$ cat src/rtl/flash_scheduler_if.sv
// Request/flasher-side bus of flash_scheduler: the requester handshake and the
// flasher LED/flick/step_en wiring.
interface flash_scheduler_if;
  logic [1:0]  req;
  logic [3:0]  rep0;
  logic [3:0]  rep1;
  logic [15:0] led;
  logic [1:0]  gnt;
  logic        step_en;
  logic        flick;
  logic        busy;
  logic        done;
  logic        done_id;
  logic        err;
  logic [3:0]  pass_cnt;

  modport master (
    output req, rep0, rep1, led,
    input  gnt, step_en, flick, busy, done, done_id, err, pass_cnt
  );

  modport slave (
    input  req, rep0, rep1, led,
    output gnt, step_en, flick, busy, done, done_id, err, pass_cnt
  );
endinterface

$ cat src/rtl/flash_scheduler.sv
// Shares one bound flasher between two round-robin requesters: prescaled step
// enable, pass launch via flick, and pass counting from the flasher LED bus.
module flash_scheduler #(
  parameter int PRESCALE   = 4,
  parameter int REST_TICKS = 3,
  parameter int START_TMO  = 4
) (
  input logic              clk,
  input logic              rst,
  flash_scheduler_if.slave bus
);
  typedef enum logic [1:0] {S_IDLE, S_START, S_RUN, S_DONE} state_t;

  localparam logic [7:0]  PS_MAX   = 8'(PRESCALE - 1);
  localparam logic [7:0]  REST_MAX = 8'(REST_TICKS);
  localparam logic [7:0]  TMO_MAX  = 8'(START_TMO);
  localparam logic [15:0] LED_REST = 16'h0001;
  localparam logic [15:0] LED_FULL = 16'hFFFF;

  state_t      state_q, state_d;
  logic [7:0]  cnt_q, cnt_d;
  logic        step_en_q, step_en_d;
  logic [1:0]  gnt_q, gnt_d;
  logic        flick_q, flick_d;
  logic        busy_q, busy_d;
  logic        done_q, done_d;
  logic        done_id_q, done_id_d;
  logic        err_q, err_d;
  logic [3:0]  pass_cnt_q, pass_cnt_d;
  logic [3:0]  rem_q, rem_d;
  logic        last_q, last_d;
  logic        owner_q, owner_d;
  logic        have_ref_q, have_ref_d;
  logic        seen_full_q, seen_full_d;
  logic [7:0]  tmo_q, tmo_d;
  logic [7:0]  rest_run_q, rest_run_d;
  logic [15:0] led_ref_q, led_ref_d;
  logic        grant_id;
  logic [3:0]  rep_sel;
  logic [7:0]  tmo_inc, rest_inc;
  logic        tick;

  assign tick = step_en_q;

  always_comb begin
    cnt_d       = (cnt_q == PS_MAX) ? 8'd0 : cnt_q + 8'd1;
    step_en_d   = (cnt_d == PS_MAX);
    state_d     = state_q;
    gnt_d       = 2'b00;
    done_d      = 1'b0;
    err_d       = 1'b0;
    done_id_d   = done_id_q;
    pass_cnt_d  = pass_cnt_q;
    rem_d       = rem_q;
    last_d      = last_q;
    owner_d     = owner_q;
    have_ref_d  = have_ref_q;
    seen_full_d = seen_full_q;
    tmo_d       = tmo_q;
    rest_run_d  = rest_run_q;
    led_ref_d   = led_ref_q;
    grant_id    = 1'b0;
    rep_sel     = 4'd0;
    tmo_inc     = tmo_q + 8'd1;
    rest_inc    = rest_run_q + 8'd1;

    unique case (state_q)
      S_IDLE: begin
        // The cycle right after done is skipped so busy drops before a new grant.
        if (bus.req != 2'b00 && !done_q) begin
          grant_id    = (bus.req == 2'b11) ? ~last_q : bus.req[1];
          rep_sel     = grant_id ? bus.rep1 : bus.rep0;
          gnt_d       = grant_id ? 2'b10 : 2'b01;
          owner_d     = grant_id;
          rem_d       = (rep_sel == 4'd0) ? 4'd1 : rep_sel;
          pass_cnt_d  = 4'd0;
          have_ref_d  = 1'b0;
          tmo_d       = 8'd0;
          seen_full_d = 1'b0;
          rest_run_d  = 8'd0;
          state_d     = S_START;
        end
      end
      S_START: begin
        if (tick) begin
          if (have_ref_q && bus.led != led_ref_q) begin
            seen_full_d = 1'b0;
            rest_run_d  = 8'd0;
            state_d     = S_RUN;
          end else begin
            if (!have_ref_q) begin
              led_ref_d  = bus.led;
              have_ref_d = 1'b1;
            end
            tmo_d = tmo_inc;
            if (tmo_inc == TMO_MAX) begin
              err_d   = 1'b1;
              state_d = S_IDLE;
            end
          end
        end
      end
      S_RUN: begin
        if (tick) begin
          if (bus.led == LED_FULL) seen_full_d = 1'b1;
          if (bus.led == LED_REST) begin
            if (rest_inc == REST_MAX && seen_full_q) begin
              pass_cnt_d  = pass_cnt_q + 4'd1;
              rem_d       = rem_q - 4'd1;
              seen_full_d = 1'b0;
              rest_run_d  = 8'd0;
              have_ref_d  = 1'b0;
              tmo_d       = 8'd0;
              state_d     = (rem_q == 4'd1) ? S_DONE : S_START;
            end else begin
              rest_run_d = rest_inc;
            end
          end else begin
            rest_run_d = 8'd0;
          end
        end
      end
      S_DONE: begin
        done_d    = 1'b1;
        done_id_d = owner_q;
        last_d    = owner_q;
        state_d   = S_IDLE;
      end
      default: state_d = S_IDLE;
    endcase

    flick_d = (state_d == S_START);
    busy_d  = (state_d != S_IDLE) || done_d;
  end

  always_ff @(posedge clk or negedge rst) begin
    if (!rst) begin
      state_q     <= S_IDLE;
      cnt_q       <= 8'd0;
      step_en_q   <= 1'b0;
      gnt_q       <= 2'b00;
      flick_q     <= 1'b0;
      busy_q      <= 1'b0;
      done_q      <= 1'b0;
      done_id_q   <= 1'b0;
      err_q       <= 1'b0;
      pass_cnt_q  <= 4'd0;
      rem_q       <= 4'd0;
      last_q      <= 1'b1;
      owner_q     <= 1'b0;
      have_ref_q  <= 1'b0;
      seen_full_q <= 1'b0;
      tmo_q       <= 8'd0;
      rest_run_q  <= 8'd0;
    end else begin
      state_q     <= state_d;
      cnt_q       <= cnt_d;
      step_en_q   <= step_en_d;
      gnt_q       <= gnt_d;
      flick_q     <= flick_d;
      busy_q      <= busy_d;
      done_q      <= done_d;
      done_id_q   <= done_id_d;
      err_q       <= err_d;
      pass_cnt_q  <= pass_cnt_d;
      rem_q       <= rem_d;
      last_q      <= last_d;
      owner_q     <= owner_d;
      have_ref_q  <= have_ref_d;
      seen_full_q <= seen_full_d;
      tmo_q       <= tmo_d;
      rest_run_q  <= rest_run_d;
    end
  end

  // Reference pattern is only meaningful once have_ref_q is set.
  always_ff @(posedge clk) begin
    led_ref_q <= led_ref_d;
  end

  assign bus.gnt      = gnt_q;
  assign bus.step_en  = step_en_q;
  assign bus.flick    = flick_q;
  assign bus.busy     = busy_q;
  assign bus.done     = done_q;
  assign bus.done_id  = done_id_q;
  assign bus.err      = err_q;
  assign bus.pass_cnt = pass_cnt_q;
endmodule

$ cat src/flat_wrapper.sv
// flat-port wrapper written by rule: the top's interface ports become plain ports
module flash_scheduler_flat 
#(
  parameter int PRESCALE   = 4,
  parameter int REST_TICKS = 3,
  parameter int START_TMO  = 4
)
  (clk, rst, bus_req, bus_rep0, bus_rep1, bus_led, bus_gnt, bus_step_en, bus_flick, bus_busy, bus_done, bus_done_id, bus_err, bus_pass_cnt);
  flash_scheduler_if bus_i ();
  input logic clk;
  input logic rst;
  input wire logic [$bits(bus_i.req)-1:0] bus_req;
  input wire logic [$bits(bus_i.rep0)-1:0] bus_rep0;
  input wire logic [$bits(bus_i.rep1)-1:0] bus_rep1;
  input wire logic [$bits(bus_i.led)-1:0] bus_led;
  output wire logic [$bits(bus_i.gnt)-1:0] bus_gnt;
  output wire logic [$bits(bus_i.step_en)-1:0] bus_step_en;
  output wire logic [$bits(bus_i.flick)-1:0] bus_flick;
  output wire logic [$bits(bus_i.busy)-1:0] bus_busy;
  output wire logic [$bits(bus_i.done)-1:0] bus_done;
  output wire logic [$bits(bus_i.done_id)-1:0] bus_done_id;
  output wire logic [$bits(bus_i.err)-1:0] bus_err;
  output wire logic [$bits(bus_i.pass_cnt)-1:0] bus_pass_cnt;
  assign bus_i.req = bus_req;
  assign bus_i.rep0 = bus_rep0;
  assign bus_i.rep1 = bus_rep1;
  assign bus_i.led = bus_led;
  assign bus_gnt = bus_i.gnt;
  assign bus_step_en = bus_i.step_en;
  assign bus_flick = bus_i.flick;
  assign bus_busy = bus_i.busy;
  assign bus_done = bus_i.done;
  assign bus_done_id = bus_i.done_id;
  assign bus_err = bus_i.err;
  assign bus_pass_cnt = bus_i.pass_cnt;
  flash_scheduler #(.PRESCALE(PRESCALE), .REST_TICKS(REST_TICKS), .START_TMO(START_TMO)) u_core (.clk(clk), .rst(rst), .bus(bus_i));
endmodule
$ cat config.mk
export PLATFORM = ihp-sg13g2
export DESIGN_NAME = flash_scheduler_flat
export DESIGN_NICKNAME = d
export VERILOG_FILES = /design/src/rtl/flash_scheduler_if.sv /design/src/rtl/flash_scheduler.sv /design/src/flat_wrapper.sv
export SDC_FILE = /design/constraint.sdc
export NUM_CORES = 1
export LEC_CHECK = 0
export ABC_AREA = 0
export BUFFER_PORTS_ARGS = -buffer_cell sg13g2_buf_4
export CORE_MARGIN = 20
export CORE_UTILIZATION = 35
export CTS_CLUSTER_SIZE = 7
export DETAILED_ROUTE_END_ITERATION = 8
export GPL_TIMING_DRIVEN = 0
export HOLD_SLACK_MARGIN = 0.08
export PLACE_DENSITY_LB_ADDON = 0.3
export SLEW_MARGIN = 20
export SYNTH_ARGS = -nofsm -noshare
export SYNTH_HDL_FRONTEND = slang
export SYNTH_SLANG_ARGS = --single-unit
$ cat constraint.sdc
create_clock -name clk -period 2.4 [get_ports clk]
set_input_delay 0.72 -clock clk [delete_from_list [all_inputs] [get_ports clk]]
set_output_delay 0.72 -clock clk [all_outputs]
set_load 0.01 [all_outputs]
* After elaboration in Yosys (flattened, before gate mapping) *
Index checks and enable logic that the tools add are counted.

word-level totals
  word-level logic and storage cells = 120
  register bits = 62
  bits of input ports = 28
  output and inout bits = 12

operators by class
  multiplexer cells = 58
  bitwise operators = 3
  $add $sub $neg = 5
  reduce and logical (&&, ||, !) cells = 16
  equal/unequal tests = 20

operator list
  kind                                                   count
  2-to-1 mux 8 bit                                       12
  one-hot mux 8 bit (3 select lines)                     2
  2-to-1 mux 4 bit                                       10
  adder 8 x 1 -> 8 bit, second input constant            3
  == test 8 x 2 -> 1 bit, second input constant          3
  2-to-1 mux 2 bit                                       11
  2-to-1 mux 1 bit                                       18
  == test 16 x 1 -> 1 bit, second input constant         1
  == test 16 bit, second input constant                  1
  inequality test 16 bit                                 1
  one-hot mux 4 bit (2 select lines)                     2
  inequality test 2 x 1 -> 1 bit, second input constant  6
  AND reduction 5 bit                                    2
  == test 8 x 3 -> 1 bit, second input constant          1
  one-hot mux 2 bit (4 select lines)                     1
  AND reduction 7 bit                                    1
  == test 2 bit, second input constant                   3
  one-hot mux 1 bit (3 select lines)                     2
  nonzero test 2 bit                                     3
  adder 4 x 1 -> 4 bit, second input constant            1
  == test 2 x 1 -> 1 bit, second input constant          2
  == test 4 x 1 -> 1 bit, second input constant          1
  zero test 4 bit                                        1
  AND reduction 4 bit                                    1
  9 further kinds                                        13

* Depth between registers and ports, before layout *
  depth after elaboration = 9
  gate-level depth with buffers = 8

* Least setup slack after synthesis *
No wires, ideal clock.

  path kind = input-to-reg
  start = in bus_led[13]
  end = reg u_core.tmo_q[0]
  data arrival time = 1682 ps
  stages on the path = 8
  slack = 591 ps
  path through = or4_1 nor4_2 and4_1 buf_4 a21oi_2 a22oi_1 buf_4 a21oi_1

on the way
  word-level cells in the longest chain between the ends = 4

RTL lines
  item                               line                    text
  start: declaration                 flat_wrapper.sv:15      input wire logic [$bits(bus_i.led)-1:0] bus_led;
  inequality test 16 bit             flash_scheduler.sv:86   if (have_ref_q && bus.led != led_ref_q) begin
  logical AND 1 bit                  flash_scheduler.sv:86
  inequality test 2 bit (no line)    -
  AND reduction 7 bit (no line) (*)  -
  end signal: assignment             flash_scheduler.sv:171  tmo_q <= tmo_d;
  end: declaration                   flash_scheduler.sv:35   logic [7:0] tmo_q, tmo_d;

Mark *: on every way between the ends. The rest lies on a longest branch, timed or not.
A chain may end at the register's enable or synchronous reset.

* Worst setup path after layout *
Same ends and word-level chain as after synthesis.

==> impl_metrics.json <==
{
  "num_io_pins": 40,
  "hold_class": "reg2reg",
  "antenna_cells": 0,
  "wl_per_cell_microns": 24.48,
  "die_area_sq_um": 28260,
  "seq_area_sq_um": 3037,
  "status": "complete, but fails checks",
  "cts-root-buf": "buf_4",
  "final_cells": 409,
  "slew_headroom_pct": 86.63,
  "drv_fanout": 1,
  "tightestPinTransition_ns": 0.3352,
  "fin_util_pct": 43.56,
  "cts_setup_buffers": 0,
  "initialDrtViolationCount": 105,
  "drt-pass1-iter-count": 4,
  "nets": 437,
  "overflow": 0,
  "postSynthCellCount": 320,
  "start_kind": "input pin",
  "syn_area_per_cell_sq_um": 17.95,
  "end_kind": "register",
  "hold_violations": 0,
  "clkLatencyLatePin_ns": 0.33,
  "fin_skew_ns": 0.01016,
  "place_area_sq_um": 6535,
  "dp_hpwl_microns": 7732,
  "finalCritPeriodShare_pct": 88.25,
  "violations": "fanout limit",
  "taps": 0,
  "path_clk_slew_ns": 0.03,
  "yosys_warnings": 1,
  "critical_path_required_ns": 2.60,
  "vias_per_cell": 6.130,
  "cts.path.max_buffers": 2,
  "cap_viol_max_count": 0,
  "fp.dieH_microns": 168.1,
  "fin_crit_ns": 2.118,
  "finalInstanceArea_sq_um": 6938,
  "crit_fanout": 8,
  "critPathArrivalTime_ns": 2.32,
  "antenna_found_initial": 0,
  "syn2layout_area_growth_pct": 20.78,
  "rsz0062_at_grt": "false",
  "reg2reg_setup_slack_ns": 0.53,
  "drc": 0,
  "routed_wl_microns": 10010,
  "critPathCapture": "u_core.tmo_q[0]$_DFFE_PN0P_",
  "placementRows": 33,
  "reg2reg_depth": 9,
  "max_freq_ghz": 0.4722,
  "finalWorstSetupSlack_ns": 0.2821,
  "cts_buffers": 17,
  "drive_gt1_share_pct": 16.87,
  "setup_viol": 0,
  "start_util_pct": 36.07,
  "n_fill_cell": 960,
  "place.gp.congestion": 0.4654,
  "final_max_slew_viol_count": 0,
  "h-tree-depth": 4,
  "peakVddDrop_mv": 5.480,
  "grt_pass1_wl_microns": 16390,
  "clock-sinks": 62,
  "startpoint": "bus_led[13]",
  "syn-cell-area_sq_um": 5744,
  "grtUsageTotal_pct": 5.061,
  "timing.rr.end": "u_core.tmo_q[0]$_DFFE_PN0P_",
  "rr_startpoint": "u_core.state_q[1]$_DFF_PN0_",
  "grt_max_degree": 17,
  "io_buffers": 39,
  "cts_resized": 0,
  "ant_nets": 0,
  "core_area_sq_um": 15930,
  "synthDistinctLibCells": 34,
  "num_vias": 2507,
  "ys_seq_elements": 62,
  "place_inst": 390,
  "multi_input_area_sq_um": 2513,
  "powerDensity_nw_per_um2": 484.9,
  "cts_hold_buf": 0,
  "yosysSeqAreaShare_pct": 52.88,
  "die_w_microns": 168.1,
  "p_leak_nw": 601.2,
  "grt_pass1_vias": 2634,
  "cts_tree": "built",
  "path_class": "in2reg",
  "dp_slack_ns": -0.04442
}
## registers in the layout, indices dropped and copies added, names as in the netlist, 2 cells and up
signal,count
u_core.rest_run_q,8
u_core.led_ref_q,16
u_core.rem_q,4
u_core.bus.gnt,2
u_core.tmo_q,8
u_core.cnt_q,8
u_core.bus.pass_cnt,4
u_core.state_q,2
## metal layers
metal | wire length, microns | vias to the layer above | global-route usage [%]
Metal3 | 3989 | 40 | 7.298
Metal4 | 307 | 0 | 0.03224
Metal2 | 5715 | 1118 | 13.70
Metal1 | - | 1349 | -
Metal5 | 0 | - | 0
## cells in the mapped netlist
library cell	count	area [sq um]
a21o_1	5	63.50
a21oi_1	15	136.1
a21oi_2	2	29.03
a221oi_1	1	14.52
a22oi_1	10	108.5
and2_1	16	145.2
and3_1	2	25.40
and4_1	1	14.52
and4_2	1	16.33
buf_1	4	29.03
buf_2	3	27.22
buf_4	3	43.55
dfrbpq_1	62	3037
inv_1	16	87.09
mux2_1	22	399.2
nand2_1	18	130.6
nand2_2	1	10.89
nand2b_1	5	45.36
nand3_1	10	90.72
nand3b_1	2	25.40
nand4_1	9	97.98
nor2_1	22	159.7
nor2_2	1	10.89
nor2b_1	4	36.29
nor3_1	12	108.9
nor4_1	11	119.8
nor4_2	2	43.55
o21ai_1	29	263.1
or2_1	3	27.22
or3_1	1	12.70
or4_1	4	58.06
tiehi	1	7.258
xnor2_1	4	58.06
xor2_1	18	261.3
## cells by family after synthesis
group,Yosys count,share of synthesized area (%)
XOR/XNOR,22,5.559
other,1,0.1264
buffers and inverters,26,3.254
AND/OR/NAND/NOR,125,20.53
flip-flops,62,52.88
AO/OA/AOI/OAI,62,10.70
multiplexers,22,6.949
## cells in the final DEF, fill, tap and decap left out, types with 18 or more instances in the layout
| master | Yosys | layout |
|---|---|---|
| buf_1 | 4 | 20 |
| inv_1 | 16 | 18 |
| dfrbpq_1 | 62 | 62 |
| nand2_1 | 18 | 18 |
| nor2_1 | 22 | 22 |
| buf_4 | 3 | 43 |
| mux2_1 | 22 | 22 |
| xor2_1 | 18 | 18 |
| o21ai_1 | 29 | 29 |
## critical path, cell delays in order
cell     delay, ns
buf_4         0.07
or4_1         0.21
nor4_2        0.16
and4_1        0.22
buf_4         0.11
buf_1         0.18
a21oi_2       0.14
a22oi_1       0.12
buf_4         0.12
buf_1         0.18
a21oi_1       0.10
## where the power goes
part           internal [W]  switching [W]  total (W)
Clock              0.000503       0.000284   0.000787
Sequential          0.00179       0.000142    0.00193
Combinational      0.000334       0.000311   0.000645
Total               0.00263       0.000737    0.00336
## worst min-delay path by stage
stage	from	to	slack, ns	depth (start not counted)
final	u_core.cnt_q[7]$_DFF_PN0_	u_core.cnt_q[7]$_DFF_PN0_	0.28	1
after global routing	u_core.cnt_q[6]$_DFF_PN0_	u_core.cnt_q[6]$_DFF_PN0_	0.30	1
after CTS	u_core.cnt_q[7]$_DFF_PN0_	u_core.cnt_q[7]$_DFF_PN0_	0.29	1
after detailed placement	u_core.cnt_q[7]$_DFF_PN0_	u_core.cnt_q[7]$_DFF_PN0_	0.27	1
after global placement	u_core.cnt_q[7]$_DFF_PN0_	u_core.cnt_q[7]$_DFF_PN0_	0.27	1
after floorplan	u_core.cnt_q[7]$_DFF_PN0_	u_core.cnt_q[7]$_DFF_PN0_	0.26	1
## final cells by class
type / count / area share, %
buffer: 10 / 1.438
clock buffer: 17 / 5.649
clock inverter: 2 / 0.1569
inverter: 16 / 1.255
multi-input combinational: 231 / 36.22
sequential: 62 / 43.78
tie: 16 / 1.674
timing repair buffer: 55 / 9.833
## metrics by stage
| step | hold WS (ns) | power [W] | setup TNS, ns |
|---|---|---|---|
| finish | 0.2840 | 0.003364 | 0 |
| global route | 0.3013 | 0.003536 | 0 |
| CTS | 0.2852 | 0.003394 | 0 |
| detailed placement | 0.2747 | 0.002595 | -0.2643 |
| global placement | 0.2676 | 0.002548 | 0 |
| floorplan | 0.2584 | 0.002347 | 0 |
(Power assumes the default switching activity.)
